File: config.mk
export PLATFORM = asap7
export DESIGN_NAME = fetch_stage
export DESIGN_NICKNAME = d
export VERILOG_FILES = /design/src/rtl/rv32i_pkg.sv /design/src/rtl/fetch_buffer.sv /design/src/rtl/fetch_stage.sv
export SDC_FILE = /design/constraint.sdc
export NUM_CORES = 1
export LEC_CHECK = 0
export CAP_MARGIN = 5
export CORE_MARGIN = 1.2
export CORE_UTILIZATION = 54
export CORNER = TC
export CTS_BUF_LIST = BUFx8_ASAP7_75t_R
export DETAILED_ROUTE_END_ITERATION = 7
export DONT_BUFFER_PORTS = 1
export PLACE_DENSITY = 0.72
export SLEW_MARGIN = 15
export SYNTH_ARGS = -nofsm -noshare
export SYNTH_HDL_FRONTEND = slang
export SYNTH_SLANG_ARGS = --single-unit
export TNS_END_PERCENT = 20
File: constraint.sdc
# times in ps, capacitances in fF
create_clock -name clk -period 870 [get_ports clk]
set_input_delay 130.5 -clock clk [delete_from_list [all_inputs] [get_ports clk]]
set_output_delay 130.5 -clock clk [all_outputs]
set_load 3 [all_outputs]
File: src/rtl/rv32i_pkg.sv
// rv32i_pkg: shared RV32I constants, opcodes and fetch state encoding
package rv32i_pkg;
    localparam int XLEN = 32;
    localparam logic [31:0] RESET_PC = 32'h0000_0000;
    localparam logic [6:0] OP_RTYPE = 7'b0110011;
    localparam logic [6:0] OP_LOAD = 7'b0000011;
    localparam logic [6:0] OP_STORE = 7'b0100011;
    localparam logic [6:0] OP_BRANCH = 7'b1100011;
    localparam logic [31:0] NOP = 32'h0000_0013;
    typedef enum logic [1:0] {S_REQ, S_WAIT, S_DROP} fetch_state_t;
endpackage

File: src/rtl/fetch_buffer.sv
// fetch_buffer: 2-entry FIFO of {pc, instr}; head reads as zero when empty
module fetch_buffer #(
    parameter int XLEN = 32
) (
    input  logic            clk,
    input  logic            rst,
    input  logic            push,
    input  logic            pop,
    input  logic            flush,
    input  logic [XLEN-1:0] push_pc,
    input  logic [31:0]     push_instr,
    output logic [1:0]      count,
    output logic [XLEN-1:0] head_pc,
    output logic [31:0]     head_instr
);
    logic [XLEN-1:0] pc0, pc1;
    logic [31:0] in0, in1;
    logic [1:0] slot;
    assign slot = count - 2'(pop);
    assign head_pc = count != 2'd0 ? pc0 : '0;
    assign head_instr = count != 2'd0 ? in0 : '0;
    always_ff @(posedge clk) begin
        if (rst || flush) count <= 2'd0;
        else count <= count + 2'(push) - 2'(pop);
    end
    // entry 0 is always the head; a pop shifts entry 1 down before any push lands
    always_ff @(posedge clk) begin
        if (pop) begin
            pc0 <= pc1;
            in0 <= in1;
        end
        if (push && slot == 2'd0) begin
            pc0 <= push_pc;
            in0 <= push_instr;
        end
        if (push && slot == 2'd1) begin
            pc1 <= push_pc;
            in1 <= push_instr;
        end
    end
endmodule

File: src/rtl/fetch_stage.sv
// fetch_stage: RV32I fetch with single outstanding imem request, 2-entry buffer and redirect flush
module fetch_stage
    import rv32i_pkg::*;
#(
    parameter int XLEN = rv32i_pkg::XLEN,
    parameter logic [XLEN-1:0] RESET_PC = rv32i_pkg::RESET_PC,
    parameter int BUF_DEPTH = 2
) (
    input  logic            clk,
    input  logic            rst,
    output logic            imem_req_valid,
    input  logic            imem_req_ready,
    output logic [XLEN-1:0] imem_addr,
    input  logic            imem_rsp_valid,
    input  logic [31:0]     imem_rsp_data,
    input  logic            redirect_valid,
    input  logic [XLEN-1:0] redirect_pc,
    output logic            id_valid,
    input  logic            id_ready,
    output logic [XLEN-1:0] id_pc,
    output logic [31:0]     id_instr,
    output logic [6:0]      id_opcode
);
    localparam logic [1:0] FULL = 2'(BUF_DEPTH);
    fetch_state_t state, state_n;
    logic [XLEN-1:0] pc, pc_n;
    logic [1:0] count;
    logic req_fire, push, pop;
    assign imem_req_valid = state == S_REQ && count < FULL && !redirect_valid && !rst;
    assign imem_addr = pc;
    assign req_fire = imem_req_valid && imem_req_ready;
    assign push = state == S_WAIT && imem_rsp_valid && !redirect_valid;
    assign id_valid = count != 2'd0 && !redirect_valid;
    assign pop = id_valid && id_ready;
    assign id_opcode = id_instr[6:0];
    always_comb begin
        state_n = state;
        pc_n = pc;
        if (redirect_valid) begin
            pc_n = redirect_pc & ~XLEN'(3);
            state_n = state != S_REQ && !imem_rsp_valid ? S_DROP : S_REQ;
        end else if (req_fire) begin
            pc_n = pc + XLEN'(4);
            state_n = S_WAIT;
        end else if (state != S_REQ && imem_rsp_valid) begin
            state_n = S_REQ;
        end
    end
    always_ff @(posedge clk) begin
        if (rst) begin
            state <= S_REQ;
            pc <= RESET_PC;
        end else begin
            state <= state_n;
            pc <= pc_n;
        end
    end
    // pc already advanced past the outstanding request, so its address is pc-4
    fetch_buffer #(.XLEN(XLEN)) u_buf (
        .clk       (clk),
        .rst       (rst),
        .push      (push),
        .pop       (pop),
        .flush     (redirect_valid),
        .push_pc   (pc - XLEN'(4)),
        .push_instr(imem_rsp_data),
        .count     (count),
        .head_pc   (id_pc),
        .head_instr(id_instr)
    );
endmodule

==> results_dict.tcl, run 1 <==
set metrics [dict create \
    status "complete, no violations" \
    yosys.area.top_type "DFFHQNx1" \
    finalSetupTns_ps 0 \
    drive_gt1_frac 0.1466 \
    synthArstFlopShare 0 \
    root_buffer "BUFx8" \
    synth.avg_cell_area_um2 0.1313 \
    synth-seq-area-share 0.3737 \
    powerDensity_mw_per_mm2 4414 \
    wirelength_um 2455 \
    synth_compound_area_frac 0.2479 \
    grtUsagem2 0.2281 \
    grtUsagem4 0.04592 \
    post_drt_wl_per_cell_um 2.480 \
    cts_tree "built" \
    dp.cells 958 \
    start_util 0.5510 \
    synth_ff_type "DFFHQNx1" \
    synth-seq-cells 158 \
    rsz0062_at_grt "no" \
    final_cells 990 \
    fmax_mhz 1912 \
    maxSlewHeadroom 0.3161 \
    numCtsBuffers 17 \
    ys_top_cells_by_area "DFFHQNx1 37%, NOR2x1 9.7%, AO21x1 9.2%, AOI211x1 9.2%, BUFx2 5.8%" \
    ir_worst_vdd_uv 1517 \
    gp_congestion 0.5320 \
    die_h_um 17.51 \
    syn_inst 939 \
    areaGrowthSynthToFinish_pct 1.668 \
    grt_pass1_vias 7250 \
    core_um2 223.7 \
    critPathCaptureType "primary output" \
    grt_pass1_wl_um 3800 \
    num_vias 8144 \
    worst_slew_pin_slew_ps 218.8 \
    utilization 0.5602 \
    final_antenna_net_count 0 \
    global_route.usage.total 0.09589 \
    final_hold_viol_count 0 \
    required_ps 740 \
    max_cap_violations 0 \
    htree_levels 4 \
    critPathSlowestCell "BUFx3" \
    synth_commonest_cells "158 x DFFHQNx1, 137 x NOR2x1, 130 x AO21x1" \
    critical-path-top-delay-family "simple AND/OR/NAND/NOR gates" \
    synth_fa_ha_area_frac 0 \
    chipWidth_um 17.51 \
    num_antenna_cells 0 \
    critPathKind "flip-flop to primary output" \
    first_pass_iters 3 \
    worstSkewPairLatency_ps 64 \
    die_area_um2 306.6 \
    cp_cell_sequence "AND2x2 -> BUFx3 -> NOR2x1" \
    synthesis.area_um2 123.3 \
    netlist.area_leader.share 0.3737 \
    vias_per_cell 8.226 \
    ys_warn_count 1 \
    final_nets 937 \
    rows 55 \
    synth-simple-area-share 0.2591 \
    min_period_ps 522.9 \
    grt_max_degree 125 \
    synth_comb_area_leader "simple AND/OR/NAND/NOR gates" \
    period_share 0.6010 \
    post_dp_cell_area_um2 119.8 \
    skew_ps 5.125 \
    p_leak_nw 98.51 \
    cp_max_fo 38 \
    synth_xor_area_frac 0.04175 \
    startpoint_type "flip-flop" \
    arrival_ps 392 \
    yosysUniqueCellTypes 34 \
    setup_viol_count_final 0 \
    cts_setup_buffers 0 \
    hp-class "primary input to flip-flop" \
    path_clk_slew_ps 20 \
    io_buffers 0 \
    yosysMostFrequentCell "DFFHQNx1" \
    fin_area_um2 125.3 \
    busiest_layer "M2" \
    use_m3 0.1713 \
    cp.buffers_inverters 1 \
    final-max-slew-violation-count 0 \
    hold_buffers 0 \
    drc 0 \
    drtIter0Drc 224 \
    clock-sinks 158 \
    dp_hpwl_um 1638 \
    critPathMaxStageDelay_ps 95 \
    max-clock-path-buffers 2 \
    post_cts_resized 0 \
    grt_overflow 0 \
    ios 175 \
]
## power breakdown
group          internal, mW  switching, mW
Sequential            0.268         0.0313
Clock                0.0769         0.0930
Combinational        0.0496         0.0342
Total                 0.395          0.159
## layout make-up
type,instances,area [um2]
Clock buffer,17,2.974
Fill cell,1135,98.40
Timing Repair Buffer,7,0.7290
Inverter,44,1.925
Sequential cell,158,46.07
Multi-Input combinational cell,635,67.65
Tie cell,4,0.1750
Clock inverter,15,2.595
Tap cell,110,3.208
## routing by layer
| layer | up-vias | routed length, um |
|---|---|---|
| M1 | 3152 | - |
| M2 | 4395 | 984 |
| M4 | 105 | 285 |
| M5 | 0 | 104 |
| M7 | - | 0 |
| M3 | 492 | 1081 |
| M6 | 0 | 0 |
## worst paths after layout
kind	startpoint	to	slack (ps)	depth (start not counted)
max	u_buf.count[1]$_SDFF_PP0_	id_pc[12]	347	3
min reg2reg	u_buf.pc1[11]$_DFFE_PP_	u_buf.pc1[11]$_DFFE_PP_	66	2
max reg2reg	u_buf.count[1]$_SDFF_PP0_	u_buf.in1[2]$_DFFE_PP_	398	7
min	rst	imem_addr[29]$_SDFFE_PP0P_	59	1
## stage by stage
stage	power (mW)	setup WS (ps)	hold WS, ps
after floorplan	0.3871	506.6	63.47
after global placement	0.3907	362.1	65.12
after detailed placement	0.3913	351.8	65.41
after CTS	0.5557	335.9	55.75
after global routing	0.5697	324.1	53.66
final	0.5532	347.1	58.60
## sequential cells by signal (all words and copies together), names as in the netlist
| signal | count |
|---|---|
| imem_addr | 30 |
| state | 2 |
| u_buf.count | 2 |
| u_buf.in0 | 32 |
| u_buf.in1 | 32 |
| u_buf.pc0 | 30 |
| u_buf.pc1 | 30 |
## cell usage in the layout (no fill, tap or decap), types with 2 or more instances in the layout
| cell type | n |
|---|---|
| OA21x2 | 20 |
| INVx4 | 4 |
| OA211x2 | 8 |
| XNOR2x2 | 31 |
| OR4x1 | 22 |
| AND4x1 | 17 |
| NAND2x1 | 11 |
| DFFHQNx1 | 158 |
| OA31x2 | 2 |
| BUFx6f | 2 |
| NOR2x1 | 137 |
| AND2x2 | 18 |
| OR5x1 | 8 |
| AOI22x1 | 2 |
| AO22x1 | 4 |
| INVx5 | 2 |
| AND3x1 | 80 |
| OAI22x1 | 2 |
| AOI221x1 | 2 |
| INVx3 | 2 |
| AND5x1 | 13 |
| INVx1 | 44 |
| BUFx8 | 17 |
| OR3x1 | 22 |
| AOI211x1 | 65 |
| NOR3x1 | 7 |
| CKINVDCx5p33 | 4 |
| TIELOx1 | 4 |
| AO21x1 | 130 |
| OR2x2 | 9 |
| BUFx3 | 5 |
| OAI21x1 | 6 |
| AO32x1 | 8 |
| AOI21x1 | 6 |
## kinds of logic (layout without fill, tap and decap cells)
group	count (synthesis)	in the layout
and+or+nand+nor	345	345
buffers and inverters	145	83
AOI/OAI and AO/OA	258	258
DFF	158	158
other	1	4
xor gates and xnor gates	32	32
(Power assumes the default switching activity.)
==> run 2, diff against run 1 <==
==> constraint.sdc (replaced) <==
# times in ps, capacitances in fF
create_clock -name clk -period 518 [get_ports clk]
set_input_delay 77.7 -clock clk [delete_from_list [all_inputs] [get_ports clk]]
set_output_delay 77.7 -clock clk [all_outputs]
set_load 3 [all_outputs]
==> run 2 against run 1 <==
Effect of this change:
- sequential power up 69%
- worst hold slack worse by 51 ps
- sequential cell count unchanged
- critical path depth unchanged
- power up 69%
- sequential share of layout area down 0.060 points
- critical path type unchanged
- die area unchanged
- highest routed layer unchanged
- cell count up 0.51%
- cell area up 0.16%
- non-clock buffer count up 5
- clock skew up 2.9 ps
- the run now ends with max-slew violations unresolved
==> results_dict.tcl, run 2 (same netlist as run 1, synthesis figures left out) <==
set metrics [dict create \
    status "finished with violations" \
    violations "max-slew violations" \
    critPathKind "flip-flop to primary output" \
    fmax_mhz 2312 \
    rows 55 \
    worst_slew_pin_slew_ps 365.6 \
    first_pass_iters 3 \
    powerDensity_mw_per_mm2 7435 \
    post_dp_cell_area_um2 120.3 \
    final_hold_viol_count 0 \
    startpoint_type "flip-flop" \
    numCtsBuffers 17 \
    htree_levels 4 \
    die_h_um 17.51 \
    max-clock-path-buffers 2 \
    dr_wl_m3_um 1101 \
    ir_worst_vdd_uv 2375 \
    post_drt_wl_per_cell_um 2.495 \
    totalPowerFinal_uw 933.3 \
    hp-class "primary input to flip-flop" \
    arrival_ps 355 \
    num_antenna_cells 0 \
    hold_buffers 0 \
    post_cts_resized 0 \
    dp_hpwl_um 1684 \
    start_util 0.5510 \
    required_ps 440 \
    root_buffer "BUFx8" \
    wirelength_um 2483 \
    critPathMaxStageDelay_ps 89 \
    reg_top3 "u_buf.in0 (32), u_buf.in1 (32)" \
    critPathCaptureType "primary output" \
    max_cap_violations 0 \
    skew_ps 7.975 \
    drc 0 \
    worstSkewPairLatency_ps 67 \
    min_period_ps 432.5 \
    die_area_um2 306.6 \
    final_nets 942 \
    finalSetupTns_ps 0 \
    final_cell_mix "158 x DFFHQNx1, 137 x NOR2x1, 130 x AO21x1" \
    clock-sinks 158 \
    fin_area_um2 125.5 \
    setup_viol_count_final 0 \
    m2Wirelength_um 996 \
    grt_overflow 0 \
    grt_pass1_wl_um 3863 \
    cts_tree "built" \
    areaGrowthSynthToFinish_pct 1.833 \
    grt_max_degree 125 \
    rsz0062_at_grt "no" \
    ios 175 \
    critPathSlowestCell "DFFHQNx1" \
    final_antenna_net_count 0 \
    gp_congestion 0.5315 \
    drive_gt1_frac 0.1514 \
    cts_setup_buffers 0 \
    period_share 0.8349 \
    place_ws_ps 149.9 \
    cp_cell_sequence "AND2x2 -> BUFx6f -> NOR2x1" \
    final-max-slew-violation-count 44 \
    whs_ps 7.504 \
    drtIter0Drc 220 \
    cp_max_fo 28 \
    critical-path-top-delay-family "simple AND/OR/NAND/NOR gates" \
    layout_setup_ws_ps 85.52 \
    grt_pass1_vias 7425 \
    num_vias 8246 \
    chipWidth_um 17.51 \
    p_leak_nw 100.0 \
    maxSlewHeadroom -0.1424 \
    route.m4.wl_um 285 \
    io_buffers 0 \
    cp.buffers_inverters 1 \
    vias_per_cell 8.287 \
    final_common_cell "DFFHQNx1" \
    core_um2 223.7 \
    path_clk_slew_ps 21 \
    global_route.usage.total 0.09676 \
]
run 2: final cells by class:
cell class | instances | area (um2)
well taps | 110 | 3.208
clock buffers | 19 | 3.324
multi-input cells | 635 | 67.65
repair buffers | 12 | 1.283
clock inverters | 13 | 1.895
tie cells | 4 | 0.1750
inverters | 44 | 1.925
flip-flops and latches | 158 | 46.07
fillers | 1187 | 98.20
run 2: final timing paths:
kind | start | endpoint | slack, ps | cells after the start
max reg2reg | state[0]$_SDFFE_PP0P_ | u_buf.pc0[7]$_DFFE_PP_ | 109 | 6
max | u_buf.count[1]$_SDFF_PP0_ | id_pc[14] | 86 | 3
min reg2reg | u_buf.pc1[11]$_DFFE_PP_ | u_buf.pc1[11]$_DFFE_PP_ | 66 | 2
min | rst | imem_addr[7]$_SDFFE_PP0P_ | 8 | 1
run 2: power by group:
part / switching [mW] / internal (mW)
logic: 0.0577 / 0.0837
registers: 0.0531 / 0.450
clock network: 0.150 / 0.139
run 2: through the flow:
| stage | util | std cells |
|---|---|---|
| after CTS | 0.5611 | 995 |
| final | 0.5611 | 995 |
| after floorplan | - | 942 |
| after detailed placement | 0.5378 | 963 |
| after global routing | 0.5611 | 995 |
| after global placement | 0.5378 | 963 |
run 2: routing by layer:
layer  global-route usage  vias up  share of wire
M1                      -     3162              -
M2                 0.2324     4458           0.40
M3                 0.1745      519           0.44
M4                0.04375      107           0.11
M5                0.02651        0          0.040
M6                      0        0              0
M7                      0        -              0
==> run 3, diff against run 2 <==
--- a/config.mk
+++ b/config.mk
@@ -5,6 +5,7 @@
 export SDC_FILE = /design/constraint.sdc
 export NUM_CORES = 1
 export LEC_CHECK = 0
+export ABC_AREA = 1
 export CAP_MARGIN = 5
 export CORE_MARGIN = 1.2
 export CORE_UTILIZATION = 54
==> constraint.sdc (replaced) <==
# times in ps, capacitances in fF
create_clock -name clk -period 450 [get_ports clk]
set_input_delay 67.5 -clock clk [delete_from_list [all_inputs] [get_ports clk]]
set_output_delay 67.5 -clock clk [all_outputs]
set_load 3 [all_outputs]
==> run 3 against run 2 <==
Effect of this change:
- the flow now finishes without violations
- wire length increased by 8.9%
- register-to-register slack got worse by 42 ps
- highest routed layer unchanged
- worst setup slack got worse by 18 ps
- synthesized area increased by 18%
- clock skew decreased by 1.7 ps
- cell area increased by 22%
- first-iteration DRC count decreased by 15%
- synthesized cell count increased by 30%
- largest power group unchanged
- die area increased by 16%
==> results_dict.tcl, run 3 <==
set metrics [dict create \
    nFillCells 1445 \
    max_cap_violations 0 \
    utilization 0.5784 \
    p_leak_nw 131.3 \
    r2r-start "u_buf.count[1]$_SDFF_PP0_" \
    synth_ff_type "DFFHQNx1" \
    ios 175 \
    grt_pass1_wl_um 4301 \
    first_pass_iters 4 \
    root_buffer "BUFx8" \
    die_area_um2 355.2 \
    reg_top3 "u_buf.in0 (32), u_buf.in1 (32)" \
    synth.avg_cell_area_um2 0.1197 \
    required_ps 500 \
    areaGrowthSynthToFinish_pct 4.962 \
    totalPowerFinal_mw 1.136 \
    grt_max_degree 50 \
    synthArstFlopShare 0 \
    rsz0062_at_grt "no" \
    post_dp_cell_area_um2 146.6 \
    numCtsBuffers 17 \
    syn_inst 1220 \
    synth-simple-area-share 0.3979 \
    synth_commonest_cells "247 x NAND2x1, 209 x NOR2x1, 158 x DFFHQNx1" \
    min_period_ps 383.0 \
    clockPowerShare 0.297 \
    setup_viol_count_final 0 \
    num_vias 9191 \
    final_hold_viol_count 0 \
    final-max-slew-violation-count 0 \
    critPathKind "flip-flop to flip-flop" \
    m2Wirelength_um 1126 \
    fmax_mhz 2611 \
    yosysUniqueCellTypes 30 \
    netlist.area_leader.share 0.3154 \
    status "complete, no violations" \
    ir_worst_vdd_uv 2842 \
    seq_power_share 0.495 \
    worst_slew_pin_slew_ps 193.7 \
    num_antenna_cells 0 \
    ys_warn_count 1 \
    synth_xor_area_frac 0.03514 \
    final_cell_mix "247 x NAND2x1, 209 x NOR2x1, 158 x DFFHQNx1" \
    hp-start "imem_rsp_data[11]" \
    synthesis.area_um2 146.1 \
    max-clock-path-buffers 2 \
    drc 0 \
    ys_top_cells_by_area "DFFHQNx1 32%, NAND2x1 15%, NOR2x1 13%, AOI21x1 5.9%, OAI21x1 5.7%" \
    gp_congestion 0.5465 \
    drtIter0Drc 186 \
    worstSkewPairLatency_ps 67 \
    synth_comb_area_leader "simple AND/OR/NAND/NOR gates" \
    final_nets 1278 \
    chipWidth_um 18.85 \
    synth-seq-area-share 0.3154 \
    finalSetupTns_ps 0 \
    comb_power_share 0.208 \
    grt_overflow 0 \
    hp-class "primary input to flip-flop" \
    rows 60 \
    dr_wl_m3_um 1219 \
    drive_gt1_frac 0.1769 \
    htree_levels 4 \
    start_util 0.5510 \
    p_int_uw 774.1 \
    post_drt_wl_per_cell_um 2.017 \
    switching_share 0.3187 \
    final_antenna_net_count 0 \
    p_sw_uw 362.2 \
    powerDensity_mw_per_mm2 7412 \
    maxSlewHeadroom 0.3948 \
    crit_start "u_buf.count[1]$_SDFF_PP0_" \
    path_clk_slew_ps 21 \
    cts_tree "built" \
    synth_fa_ha_area_frac 0 \
    skew_ps 6.253 \
    critPathCaptureType "flip-flop" \
    wirelength_um 2705 \
    route.m4.wl_um 257 \
    synth_compound_area_frac 0.1669 \
    synth-seq-cells 158 \
    cp_max_fo 28 \
    io_buffers 0 \
    yosys.area.top_type "DFFHQNx1" \
    fin_area_um2 153.3 \
    grt_pass1_vias 8469 \
    yosysMostFrequentCell "NAND2x1" \
    die_h_um 18.85 \
    global_route.usage.total 0.09203 \
    period_share 0.8511 \
    post_cts_resized 0 \
    vias_per_cell 6.854 \
    dp_hpwl_um 2024 \
    final_common_cell "NAND2x1" \
    core_um2 265.1 \
    clock-sinks 158 \
    arrival_ps 433 \
    startpoint_type "flip-flop" \
]
==> run 3: cell types whose count changed after synthesis, sizes merged, moves of 48 or more <==
cell | before | now
OAI21 | 6 | 72
AND2 | 18 | 66
INV | 44 | 112
AO21 | 130 | 18
NOR2 | 137 | 211
NAND2 | 11 | 248
AOI21 | 6 | 74
AOI211 | 65 | 16
AND3 | 80 | 21
==> run 3: path summary, 6_finish.rpt <==
path	endpoint	slack [ps]	cells after the start
worst max-delay path	imem_addr[22]$_SDFFE_PP0P_	67	9
worst min-delay path	u_buf.in1[11]$_DFFE_PP_	3	2
worst max register to register	imem_addr[22]$_SDFFE_PP0P_	67	9
worst min register to register	u_buf.pc1[9]$_DFFE_PP_	51	1
==> run 3: timing repair <==
item | CTS | global route
setup buffers | 0 | 0
endpoints found under the hold margin | 20 | 10
hold buffers | 2 | 10
==> run 3: layer usage <==
metal | GRT usage | part of all wire | vias to the layer above
M1 | - | - | 3772
M2 | 0.2189 | 0.42 | 4885
M3 | 0.1692 | 0.45 | 439
M4 | 0.03754 | 0.095 | 95
M5 | 0.02564 | 0.037 | 0
M6 | 0 | 0 | 0
M7 | 0 | 0 | -
==> run 3: area by class of cell <==
cell class              count  area [um2]  area share
multi-input cells         857       87.63      0.5716
flip-flops and latches    158       46.07      0.3005
repair buffers             58       5.190     0.03386
inverters                 112       4.943     0.03224
well taps                 120       3.499     0.02282
clock buffers              18       3.149     0.02054
clock inverters            14       2.654     0.01731
tie cells                   4      0.1750    0.001141
==> run 3: cell families after synthesis <==
family / count (synthesis)
simple gates: 619
compound gates: 206
flops: 158
xor+xnor: 32
other cells: 1
buf+inv: 204
==> run 3: power groups by stage <==
stage / registers (mW) / clock network, mW / logic (mW)
CTS: 0.563 / 0.342 / 0.236
finish: 0.563 / 0.337 / 0.236
floorplan: 0.566 / 0 / 0.231
detailed placement: 0.579 / 0 / 0.233
global route: 0.566 / 0.356 / 0.252
global placement: 0.579 / 0 / 0.231
==> run 3: worst max-delay path: stages (launching register included) <==
cell      delay [ps]
DFFHQNx1          78
NAND2x1           15
OR4x1             68
NAND2x1           22
BUFx3             36
INVx1             22
BUFx3             46
NOR2x1            29
OAI21x1           17
AOI21x1           13
==> run 3: stage by stage <==
stage / std cells / setup WS, ps / hold WS [ps]
2_1_floorplan: 1223 / 124.9 / 49.91
3_3_place_gp: 1297 / 60.80 / 51.00
3_5_place_dp: 1297 / 55.98 / 51.65
4_1_cts: 1331 / 72.37 / 2.249
5_1_grt: 1341 / 57.20 / 0.02354
6_report: 1341 / 67.02 / 3.425
